<file path="src/rtl/seg7_pattern_decoder.sv">
// Recovers the hex digit shown on seven segment lines: the lines are synchronized,
// debounced by a stability counter, and a steady pattern is decoded and committed once.
module seg7_pattern_decoder #(
  parameter int unsigned STABLE_CYCLES  = 4,
  parameter bit          SEG_ACTIVE_LOW = 1'b0
) (
  input  logic       i_Clk,
  input  logic       i_Rst_L,
  input  logic       i_Seg_a,
  input  logic       i_Seg_b,
  input  logic       i_Seg_c,
  input  logic       i_Seg_d,
  input  logic       i_Seg_e,
  input  logic       i_Seg_f,
  input  logic       i_Seg_g,
  output logic [3:0] o_binary,
  output logic       o_valid,
  output logic       o_blank,
  output logic       o_error
);

  typedef enum logic {
    TRACK  = 1'b0,
    LOCKED = 1'b1
  } state_t;

  localparam logic [7:0] CNT_LAST = 8'(STABLE_CYCLES - 1);

  // Returns {hit, value} for a segment pattern ordered abcdefg (a = MSB).
  function automatic logic [4:0] decode_seg(input logic [6:0] pat);
    case (pat)
      7'b1111110: decode_seg = {1'b1, 4'h0};
      7'b0110000: decode_seg = {1'b1, 4'h1};
      7'b1101101: decode_seg = {1'b1, 4'h2};
      7'b1111001: decode_seg = {1'b1, 4'h3};
      7'b0110011: decode_seg = {1'b1, 4'h4};
      7'b1011011: decode_seg = {1'b1, 4'h5};
      7'b1011111: decode_seg = {1'b1, 4'h6};
      7'b1110000: decode_seg = {1'b1, 4'h7};
      7'b1111111: decode_seg = {1'b1, 4'h8};
      7'b1111011: decode_seg = {1'b1, 4'h9};
      7'b1110111: decode_seg = {1'b1, 4'hA};
      7'b0011111: decode_seg = {1'b1, 4'hB};
      7'b1001110: decode_seg = {1'b1, 4'hC};
      7'b0111101: decode_seg = {1'b1, 4'hD};
      7'b1001111: decode_seg = {1'b1, 4'hE};
      7'b1000111: decode_seg = {1'b1, 4'hF};
      default:    decode_seg = {1'b0, 4'h0};
    endcase
  endfunction

  logic [6:0] seg_raw_s;
  logic [6:0] seg_cond_s;
  logic [6:0] sync1_r;
  logic [6:0] sync2_r;
  logic [6:0] cand_r;
  logic [6:0] last_r;
  logic [7:0] cnt_r;
  state_t     state_r;
  logic       first_r;
  logic [3:0] binary_r;
  logic       valid_r;
  logic       blank_r;
  logic       error_r;

  logic [6:0] cand_nxt_s;
  logic [7:0] cnt_nxt_s;
  state_t     state_nxt_s;
  logic       commit_s;
  logic       announce_s;
  logic [4:0] dec_s;
  logic       blank_s;
  logic       error_s;

  assign seg_raw_s = {i_Seg_a, i_Seg_b, i_Seg_c, i_Seg_d, i_Seg_e, i_Seg_f, i_Seg_g};

  // Optional polarity flip ahead of the synchronizer.
  always_comb begin
    seg_cond_s = seg_raw_s;
    if (SEG_ACTIVE_LOW) begin
      seg_cond_s = ~seg_raw_s;
    end else begin
      seg_cond_s = seg_raw_s;
    end
  end

  assign dec_s   = decode_seg(cand_r);
  assign blank_s = (cand_r == 7'b0000000);
  assign error_s = !dec_s[4] && !blank_s;

  // Stability tracking: any change restarts the count; a full count commits once.
  always_comb begin
    cand_nxt_s  = cand_r;
    cnt_nxt_s   = cnt_r;
    state_nxt_s = state_r;
    commit_s    = 1'b0;
    if (sync2_r != cand_r) begin
      cand_nxt_s  = sync2_r;
      cnt_nxt_s   = 8'd0;
      state_nxt_s = TRACK;
    end else begin
      case (state_r)
        TRACK: begin
          if (cnt_r == CNT_LAST) begin
            commit_s    = 1'b1;
            state_nxt_s = LOCKED;
          end else begin
            cnt_nxt_s = cnt_r + 8'd1;
          end
        end
        LOCKED:  state_nxt_s = LOCKED;
        default: state_nxt_s = TRACK;
      endcase
    end
    // A glitch that settles back onto the committed pattern stays silent.
    announce_s = commit_s && (first_r || (cand_r != last_r));
  end

  // Synchronizer, tracker state and registered outputs.
  always_ff @(posedge i_Clk) begin
    if (!i_Rst_L) begin
      sync1_r  <= 7'd0;
      sync2_r  <= 7'd0;
      cand_r   <= 7'd0;
      last_r   <= 7'd0;
      cnt_r    <= 8'd0;
      state_r  <= TRACK;
      first_r  <= 1'b1;
      binary_r <= 4'h0;
      valid_r  <= 1'b0;
      blank_r  <= 1'b0;
      error_r  <= 1'b0;
    end else begin
      sync1_r <= seg_cond_s;
      sync2_r <= sync1_r;
      cand_r  <= cand_nxt_s;
      cnt_r   <= cnt_nxt_s;
      state_r <= state_nxt_s;
      valid_r <= announce_s;
      if (commit_s) begin
        blank_r <= blank_s;
        error_r <= error_s;
        first_r <= 1'b0;
        last_r  <= cand_r;
        if (dec_s[4]) begin
          binary_r <= dec_s[3:0];
        end
      end
    end
  end

  assign o_binary = binary_r;
  assign o_valid  = valid_r;
  assign o_blank  = blank_r;
  assign o_error  = error_r;

endmodule

</file>
<file path="config.mk">
export PLATFORM = ihp-sg13g2
export DESIGN_NAME = seg7_pattern_decoder
export DESIGN_NICKNAME = d
export VERILOG_FILES = /design/src/rtl/seg7_pattern_decoder.sv
export SDC_FILE = /design/constraint.sdc
export NUM_CORES = 1
export LEC_CHECK = 0
export BUFFER_PORTS_ARGS = -buffer_cell sg13g2_buf_2
export CELL_PAD_IN_SITES_DETAIL_PLACEMENT = 0
export CELL_PAD_IN_SITES_GLOBAL_PLACEMENT = 1
export CORE_MARGIN = 24
export CORE_UTILIZATION = 44
export DETAILED_ROUTE_END_ITERATION = 8
export MAX_ROUTING_LAYER = Metal4
export PLACE_DENSITY_LB_ADDON = 0.1
export SYNTH_ARGS = -nofsm -noshare
export SYNTH_HDL_FRONTEND = slang
export SYNTH_SLANG_ARGS = --single-unit
export TNS_END_PERCENT = 5
</file>
<file path="constraint.sdc">
create_clock -name i_Clk -period 1.2 [get_ports i_Clk]
set_input_delay 0.06 -clock i_Clk [delete_from_list [all_inputs] [get_ports i_Clk]]
set_output_delay 0.06 -clock i_Clk [all_outputs]
set_load 0.03 [all_outputs]
</file>
==> results of run 1 <==
## how the worst max path moves through the flow
| stage | startpoint | endpoint | depth (start not counted) |
|---|---|---|---|
| after floorplan | cand_r[2] | o_binary[3] | 6 |
| after global placement | cand_r[2] | o_binary[3] | 7 |
| after detailed placement | cand_r[3] | o_binary[3] | 7 |
| after CTS | cnt_r[3] | last_r[3] | 6 |
| after global routing | cand_r[1] | o_binary[3] | 8 |
| final | cand_r[3] | o_binary[0] | 8 |
## cell usage after synthesis (all sizes together)
library cell,instances
inv,7
xor2,6
nor4,6
mux2,13
o21ai,10
or2,4
a21oi,3
and2,38
and4,3
xnor2,17
nand3,5
nand3b,2
tiehi,1
or4,2
a22oi,1
a21o,2
nor2b,6
nand2b,8
buf,14
nor3,8
nand4,5
nor2,17
dfrbpq,45
nand2,15
a221oi,4
and3,2
## cells by family after synthesis
group / Yosys count / share of synthesized area
mux: 13 / 0.0548
flops: 45 / 0.512
other cells: 1 / 0.00168
buf+inv: 21 / 0.0417
xor+xnor: 23 / 0.0775
simple gates: 121 / 0.262
compound gates: 20 / 0.0505
## critical path, cell delays in order (launching register included)
cell and delay (ns):
dfrbpq_2 0.21, buf_2 0.09, and3_1 0.08, a21o_1 0.11
a221oi_1 0.20, nor4_2 0.09, buf_1 0.09, a21oi_2 0.08
mux2_1 0.18
## layout make-up
cell class,count,share of cell area
Multi-Input combinational cell,177,0.352
Clock buffer,9,0.0234
Inverter,7,0.00682
Timing Repair Buffer,91,0.160
Clock inverter,3,0.00292
Sequential cell,45,0.397
Tie cell,45,0.0585
## registers in the layout, indices dropped and copies added, names as in the netlist
name / flops
last_r: 7
first_r: 1
o_blank: 1
o_binary: 4
o_error: 1
state_r: 1
sync1_r: 7
cand_r: 7
cnt_r: 8
sync2_r: 7
o_valid: 1
## what timing repair did
action | 4_1_cts | 5_1_grt
setup buffers | 6 | 2
endpoints found under the setup margin | 15 | 23
hold buffers | 7 | 0
endpoints found under the hold margin | 7 | 0
pin swaps | 5 | 6
gates resized for setup | 21 | 9
## stage by stage
step,area (µm²),util,total power [mW]
floorplan,4630,-,2.18
global placement,5120,0.548,2.23
detailed placement,5120,0.548,2.24
CTS,5520,0.591,2.86
global route,5580,0.597,2.96
finish,5580,0.597,2.85
## power breakdown
part / switching, mW / internal (mW) / total (mW)
Combinational: 0.0872 / 0.0878 / 0.175
Sequential: 0.0122 / 2.05 / 2.07
Clock: 0.322 / 0.283 / 0.605
## routing by layer
| metal | up-vias | track usage | wire, µm |
|---|---|---|---|
| Metal3 | 20 | 0.0738 | 2880 |
| Metal1 | 1074 | - | - |
| Metal4 | 0 | 0 | 99 |
| Metal5 | - | - | 0 |
| Metal2 | 813 | 0.122 | 4120 |
==> flow_metrics.env, run 1 <==
export IMPL_start_kind="flop"
export IMPL_diodes=0
export IMPL_vias=1907
export IMPL_worstHoldStart="i_Rst_L"
export IMPL_r2r_start="cand_r[3]"
export IMPL_die_area_mm2=0.0216
export IMPL_coreArea_mm2=0.00934
export IMPL_dp_slack_ns=-0.125
export IMPL_violations="negative setup slack"
export IMPL_rrSetupSlack_ns=-0.07
export IMPL_clkSinkCount=45
export IMPL_portBuffers=15
export IMPL_drv_slew=0
export IMPL_hpwl_um=5350
export IMPL_drv_cap=0
export IMPL_cp_max_fo=4
export IMPL_synth_area_leaders="dfrbpq_1 51%, and2_1 7.8%, xnor2_1 5.7%"
export IMPL_clock_path_buffers=2
export IMPL_ios=16
export IMPL_taps=0
export IMPL_drc=0
export IMPL_hold_viol=0
export IMPL_r2r_end="o_binary[0]"
export IMPL_netlist_area_mm2=0.00431
export IMPL_antenna_found_initial=0
export IMPL_critPathRequiredTime_ns=1.31
export IMPL_area_growth_syn_to_layout_pct=29.6
export IMPL_timing_final_crit_period_ns=1.27
export IMPL_fill_cells=521
export IMPL_grt_pass1_vias=2044
export IMPL_drt_antenna_violating_nets=0
export IMPL_p_per_area_mw_per_mm2=510
export IMPL_cts_tree="built"
export IMPL_ir_drop_uv=4970
export IMPL_grt_overflow_total=0
export IMPL_min_to="o_blank"
export IMPL_final_setup_worst_slack_ns=-0.0736
export IMPL_mostFrequentLayoutCell="buf_1"
export IMPL_synth_seq_cells=45
export IMPL_die_w_um=147
export IMPL_crit_path_end_kind="flop"
export IMPL_p_leak_nw=260
export IMPL_multi_input_area_mm2=0.00196
export IMPL_reg2reg_depth=8
export IMPL_hp_class="in2reg"
export IMPL_timing_hold_ws_ns=0.0491
export IMPL_cts_buffers_inserted=9
export IMPL_grt_total_usage=0.0661
export IMPL_finClkSkew_ns=0.00268
export IMPL_status="finished with violations"
export IMPL_rows=25
export IMPL_grt_max_degree=9
export IMPL_drtPass1Iterations=4
export IMPL_htree_levels=3
export IMPL_synth_top_area_cell="dfrbpq_1"
export IMPL_clkTransAtPathRegs_ns=0.04
export IMPL_worstMarginPinSlew_ns=0.232
export IMPL_fmax_mhz=785
export IMPL_tns_ns=-0.523
export IMPL_start_util=0.461
export IMPL_fin_cells=377
export IMPL_layout_drive_gt1_share=0.164
export IMPL_criticalPathCategory="reg2reg"
export IMPL_maxSlewHeadroom=0.908
export IMPL_nNetsFinal=385
export IMPL_drt_wl_total_um=7100
export IMPL_wire_per_inst_um=18.8
export IMPL_grt_pass1_wl_um=11800
export IMPL_cp_arrival_ns=1.38
export IMPL_synth_cell_types=32
export IMPL_die_h_um=147
export IMPL_placed_cells=351
export IMPL_rsz0062_at_grt="yes"
export IMPL_syn_inst=244
export IMPL_ys_warn_count=1
export IMPL_final_cell_mix="52 x buf_1, 45 x tiehi, 38 x dfrbpq_1"
export IMPL_yosysTopAreaCellShare=0.512
export IMPL_clock_latency_ns=0.23
export IMPL_root_buffer="buf_4"
export IMPL_hold_path_depth=2
export IMPL_seq_area_mm2=0.00222
export IMPL_viasPerCell=5.06
export IMPL_setup_viol=13
export IMPL_drtIter0Drc=89
export IMPL_period_share=1.06
export IMPL_drv_fanout=0
export IMPL_avgSynthCellArea_um2=17.7
export IMPL_yosysSeqAreaShare=0.512
export IMPL_place_congestion=0.583
Note: power is estimated with default switching activity, not from simulation.
==> run 2: changes to the inputs <==
==> constraint.sdc (replaced) <==
create_clock -name i_Clk -period 1.1 [get_ports i_Clk]
set_input_delay 0.055 -clock i_Clk [delete_from_list [all_inputs] [get_ports i_Clk]]
set_output_delay 0.055 -clock i_Clk [all_outputs]
set_load 0.03 [all_outputs]
==> run 2 against run 1 <==
The flow still finishes with violations (negative setup slack). Worst setup slack worse by 0.083 ns. Register-to-register slack worse by 0.08 ns. Clock power up 7.3%. Total power up 8.7%. Sequential cell count unchanged. Design area up 0.72%. Critical endpoint is now o_binary[3].
==> flow_metrics.env, run 2 (synthesized netlist as in run 1, its figures left out) <==
export IMPL_status="finished with violations"
export IMPL_violations="negative setup slack"
export IMPL_antenna_found_initial=0
export IMPL_clock_path_buffers=2
export IMPL_power_internal_mw=2.64
export IMPL_setup_viol=13
export IMPL_die_w_um=147
export IMPL_period_share=1.14
export IMPL_cp_max_fo=7
export IMPL_mostFrequentLayoutCell="buf_1"
export IMPL_comb_power_share=0.061
export IMPL_cpLargestDelayFamily="compound AO/OA/AOI/OAI gates"
export IMPL_critPathRequiredTime_ns=1.21
export IMPL_die_h_um=147
export IMPL_place_congestion=0.595
export IMPL_ios=16
export IMPL_maxSlewHeadroom=0.917
export IMPL_max_flop_register="cnt_r"
export IMPL_clockPowerShare=0.210
export IMPL_start_kind="flop"
export IMPL_drc=0
export IMPL_drv_slew=0
export IMPL_start_util=0.461
export IMPL_criticalPathCategory="reg2reg"
export IMPL_clock_latency_ns=0.22
export IMPL_coreArea_mm2=0.00934
export IMPL_grt_total_usage=0.0616
export IMPL_fin_cells=384
export IMPL_layout_drive_gt1_share=0.177
export IMPL_cts_tree="built"
export IMPL_ir_drop_uv=4890
export IMPL_grt_max_degree=9
export IMPL_htree_levels=3
export IMPL_p_leak_nw=258
export IMPL_viasPerCell=5.00
export IMPL_die_area_mm2=0.0216
export IMPL_drtIter0Drc=50
export IMPL_hp_class="in2reg"
export IMPL_hpwl_um=5100
export IMPL_grt_pass1_vias=2052
export IMPL_rsz0062_at_grt="yes"
export IMPL_final_cell_mix="57 x buf_1, 45 x tiehi, 37 x dfrbpq_1"
export IMPL_fmax_mhz=796
export IMPL_hold_viol=0
export IMPL_tns_ns=-1.63
export IMPL_worstPathCellList="buf_2 > nor2b_1 > a22oi_1 > o21ai_1 > nand2b_2 > a21o_1 > mux2_1"
export IMPL_area_growth_syn_to_layout_pct=30.5
export IMPL_max_stage_delay_ns=0.22
export IMPL_final_setup_worst_slack_ns=-0.157
export IMPL_crit_path_end_kind="flop"
export IMPL_grt_overflow_total=0
export IMPL_diodes=0
export IMPL_vias=1920
export IMPL_drv_cap=0
export IMPL_p_per_area_mw_per_mm2=550
export IMPL_grt_pass1_wl_um=11100
export IMPL_rows=25
export IMPL_placed_cells=364
export IMPL_p_seq_frac=0.729
export IMPL_cp_arrival_ns=1.37
export IMPL_largest_reg_flops=8
export IMPL_root_buffer="buf_4"
export IMPL_crit_buf_inv=1
export IMPL_drv_fanout=0
export IMPL_worstMarginPinSlew_ns=0.207
export IMPL_power_total_mw=3.09
export IMPL_switchingPower_uw=447
export IMPL_finClkSkew_ns=0.00548
export IMPL_drt_wl_total_um=6610
export IMPL_taps=0
export IMPL_clkTransAtPathRegs_ns=0.05
export IMPL_timing_final_crit_period_ns=1.26
export IMPL_nNetsFinal=392
export IMPL_drt_antenna_violating_nets=0
export IMPL_portBuffers=15
export IMPL_drtPass1Iterations=4
export IMPL_cts_buffers_inserted=9
export IMPL_slowest_stage="dfrbpq_2"
export IMPL_swShare=0.145
export IMPL_wire_per_inst_um=17.2
export IMPL_fill_cells=513
export IMPL_clkSinkCount=45
==> run 2: final cells by class <==
class	instances	area, µm²	share of cell area
multi-input cells	177	1980	0.352
repair buffers	98	911	0.162
inverters	7	38.1	0.00678
flip-flops and latches	45	2220	0.395
tie cells	45	327	0.0581
clock buffers	9	131	0.0232
clock inverters	3	16.3	0.00290
==> run 2: per-stage QoR <==
stage	worst slack (ns)	util	hold slack [ns]	instance area (µm²)
after detailed placement	-0.197	0.561	0.213	5240
final	-0.157	0.602	0.0581	5620
after global routing	-0.237	0.602	0.0524	5620
after floorplan	-0.0790	-	0.146	4630
after global placement	-0.173	0.561	0.211	5240
after CTS	-0.144	0.596	0.0430	5570
==> run 2: worst paths after layout <==
| path | cells past startpoint | startpoint | end | slack (ns) |
|---|---|---|---|---|
| worst max-delay path | 7 | cand_r[3] | o_binary[3] | -0.16 |
| worst min-delay path | 3 | i_Rst_L | o_valid | 0.06 |
| worst max register to register | 7 | cand_r[3] | o_binary[3] | -0.16 |
| worst min register to register | 1 | sync1_r[4] | sync2_r[4] | 0.26 |
==> run 2: power by group through the flow <==
stage / combinational (mW) / sequential [mW] / clock, mW
after floorplan: 0.102 / 2.28 / 0
after global placement: 0.164 / 2.28 / 0
after detailed placement: 0.165 / 2.28 / 0
after CTS: 0.184 / 2.25 / 0.688
after global routing: 0.212 / 2.25 / 0.753
final: 0.190 / 2.25 / 0.649
==> run 2: repair_timing <==
action,CTS,global route
setup endpoints to repair,23,24
gates resized for setup,13,16
hold buffers,7,0
hold endpoints to repair,7,0
setup buffers,1,0
pin swaps,8,5
==> run 2: routing by layer <==
| metal | routed length, µm | track usage |
|---|---|---|
| Metal2 | 3620 | 0.110 |
| Metal3 | 2810 | 0.0718 |
| Metal4 | 178 | 0 |
| Metal5 | 0 | - |
==> run 2: worst register-to-register path: cells and delay by family, from the launching register on <==
kind / cells / stage delay, ns
buffers and inverters: 1 / 0.11
AO/OA/AOI/OAI: 3 / 0.35
AND/OR/NAND/NOR: 2 / 0.30
multiplexers: 1 / 0.16
flip-flops: 1 / 0.22
==> run 3: changes to the inputs <==
--- a/config.mk
+++ b/config.mk
@@ -11,8 +11,9 @@
 export CORE_MARGIN = 24
 export CORE_UTILIZATION = 44
 export DETAILED_ROUTE_END_ITERATION = 8
+export GPL_TIMING_DRIVEN = 0
 export MAX_ROUTING_LAYER = Metal4
-export PLACE_DENSITY_LB_ADDON = 0.1
+export PLACE_DENSITY = 0.82
 export SYNTH_ARGS = -nofsm -noshare
 export SYNTH_HDL_FRONTEND = slang
 export SYNTH_SLANG_ARGS = --single-unit
==> run 3 against run 2 <==
The run still ends with negative setup slack unresolved. Total power rose by 1.3%. Critical path depth up 2. Sequential cell count stayed put. Maximum frequency down 5.7%. Clock skew increased by 0.00052 ns. Clock power grew 4.3%. First-iteration DRC count is 34% higher. Critical path type unchanged. Critical endpoint is now o_binary[0].
==> flow_metrics.env, run 3 (synthesized netlist as in run 1, its figures left out) <==
export IMPL_status="finished with violations"
export IMPL_violations="negative setup slack"
export IMPL_diodes=0
export IMPL_grt_pass1_wl_um=12100
export IMPL_place_congestion=0.584
export IMPL_grt_total_usage=0.0687
export IMPL_htree_levels=3
export IMPL_layout_drive_gt1_share=0.202
export IMPL_wl_metal3_um=3060
export IMPL_wire_per_inst_um=21.1
export IMPL_ios=16
export IMPL_worstMarginPinSlew_ns=0.217
export IMPL_dp_slack_ns=-0.624
export IMPL_drtPass1Iterations=4
export IMPL_area_growth_syn_to_layout_pct=30.6
export IMPL_taps=0
export IMPL_critPathRequiredTime_ns=1.21
export IMPL_ir_drop_uv=4680
export IMPL_start_kind="flop"
export IMPL_final_cell_area_mm2=0.00562
export IMPL_fmax_mhz=750
export IMPL_rows=25
export IMPL_portBuffers=15
export IMPL_die_area_mm2=0.0216
export IMPL_clkTransAtPathRegs_ns=0.05
export IMPL_p_leak_nw=266
export IMPL_p_per_area_mw_per_mm2=557
export IMPL_criticalPathCategory="reg2reg"
export IMPL_grt_overflow_total=0
export IMPL_start_util=0.461
export IMPL_clock_path_buffers=2
export IMPL_metal4_usage=0.000850
export IMPL_wl_metal4_um=266
export IMPL_setup_viol=22
export IMPL_final_setup_worst_slack_ns=-0.233
export IMPL_drt_wl_total_um=7630
export IMPL_cts_tree="built"
export IMPL_clkSinkCount=45
export IMPL_cp_max_fo=8
export IMPL_rsz0062_at_grt="yes"
export IMPL_antenna_found_initial=0
export IMPL_vias=1916
export IMPL_clock_latency_ns=0.23
export IMPL_hpwl_um=5220
export IMPL_drt_antenna_violating_nets=0
export IMPL_wl_metal2_um=4300
export IMPL_final_cell_mix="45 x tiehi, 37 x and2_1, 34 x dfrbpq_1"
export IMPL_largest_reg_flops=8
export IMPL_fill_cells=492
export IMPL_drtIter0Drc=67
export IMPL_root_buffer="buf_4"
export IMPL_tns_ns=-2.67
export IMPL_grt_max_degree=9
export IMPL_cts_buffers_inserted=9
export IMPL_period_share=1.21
export IMPL_power_total_mw=3.13
export IMPL_drv_fanout=0
export IMPL_top_usage_layer="Metal2"
export IMPL_use_metal2=0.129
export IMPL_drv_slew=0
export IMPL_cp_arrival_ns=1.45
export IMPL_timing_final_crit_period_ns=1.33
export IMPL_drv_cap=0
export IMPL_max_flop_register="cnt_r"
export IMPL_viasPerCell=5.31
export IMPL_placement_cell_area_mm2=0.00488
export IMPL_die_w_um=147
export IMPL_hp_class="in2reg"
export IMPL_coreArea_mm2=0.00934
export IMPL_hold_viol=0
export IMPL_crit_path_end_kind="flop"
export IMPL_nNetsFinal=369
export IMPL_finClkSkew_ns=0.00600
export IMPL_grt_pass1_vias=2000
export IMPL_mostFrequentLayoutCell="tiehi"
export IMPL_maxSlewHeadroom=0.913
export IMPL_grt_use_metal3=0.0747
export IMPL_drc=0
export IMPL_die_h_um=147
==> run 3: cell count changes in the layout (fill, tap and decap cells not counted), moves of 3 or more <==
cell	previous run	this run
buf_1	57	31
buf_2	27	22
buf_8	4	8
buf_16	0	3
dfrbpq_1	37	34
dfrbpq_2	8	11
==> run 3: final cells by class <==
type                            instances  area, µm²  area share
Multi-Input combinational cell        177       1960       0.349
Buffer                                 13        151      0.0268
Clock buffer                            9        131      0.0232
Inverter                                7       39.9     0.00710
Timing Repair Buffer                   62        771       0.137
Sequential cell                        45       2220       0.395
Clock inverter                          3       16.3     0.00290
Tie cell                               45        327      0.0581
==> run 3: metrics by stage <==
step           cells  hold slack [ns]   util
2_1_floorplan    288            0.146      -
3_3_place_gp     303            0.211  0.510
3_5_place_dp     318            0.211  0.522
4_1_cts          355           0.0690  0.585
5_1_grt          361            0.102  0.602
6_report         361            0.106  0.602
==> run 3: path summary, 6_finish.rpt <==
| kind | startpoint | to | slack (ns) | cells after the start |
|---|---|---|---|---|
| worst max-delay path | cand_r[3] | o_binary[0] | -0.23 | 9 |
| worst min-delay path | i_Rst_L | o_error | 0.11 | 4 |
| worst max register to register | cand_r[3] | o_binary[0] | -0.23 | 9 |
| worst min register to register | sync1_r[5] | sync2_r[5] | 0.26 | 1 |
==> run 3: where the power goes <==
group	switching, mW	internal, mW
registers	0.0145	2.24
clock network	0.367	0.309
logic	0.101	0.0989
total	0.483	2.65
==> run 3: routing by layer <==
layer	part of all wire	up-vias
Metal5	0	-
Metal4	0.035	0
Metal3	0.40	60
Metal2	0.56	813
Metal1	-	1043
==> run 3: worst max-delay path: stages (launching register included) <==
cell and delay (ns):
dfrbpq_2 0.20, buf_8 0.08, buf_8 0.08, and3_1 0.08, a21o_1 0.11, a221oi_1 0.23, nor4_2 0.09, buf_1 0.10
a21oi_2 0.09, mux2_1 0.17
==> run 3: repair_timing <==
action / 4_1_cts / 5_1_grt
setup buffers: 18 / 7
endpoints found under the setup margin: 24 / 24
hold endpoints to repair: 7 / 0
gates resized for setup: 43 / 14
hold buffers: 7 / 0
pin swaps: 11 / 11
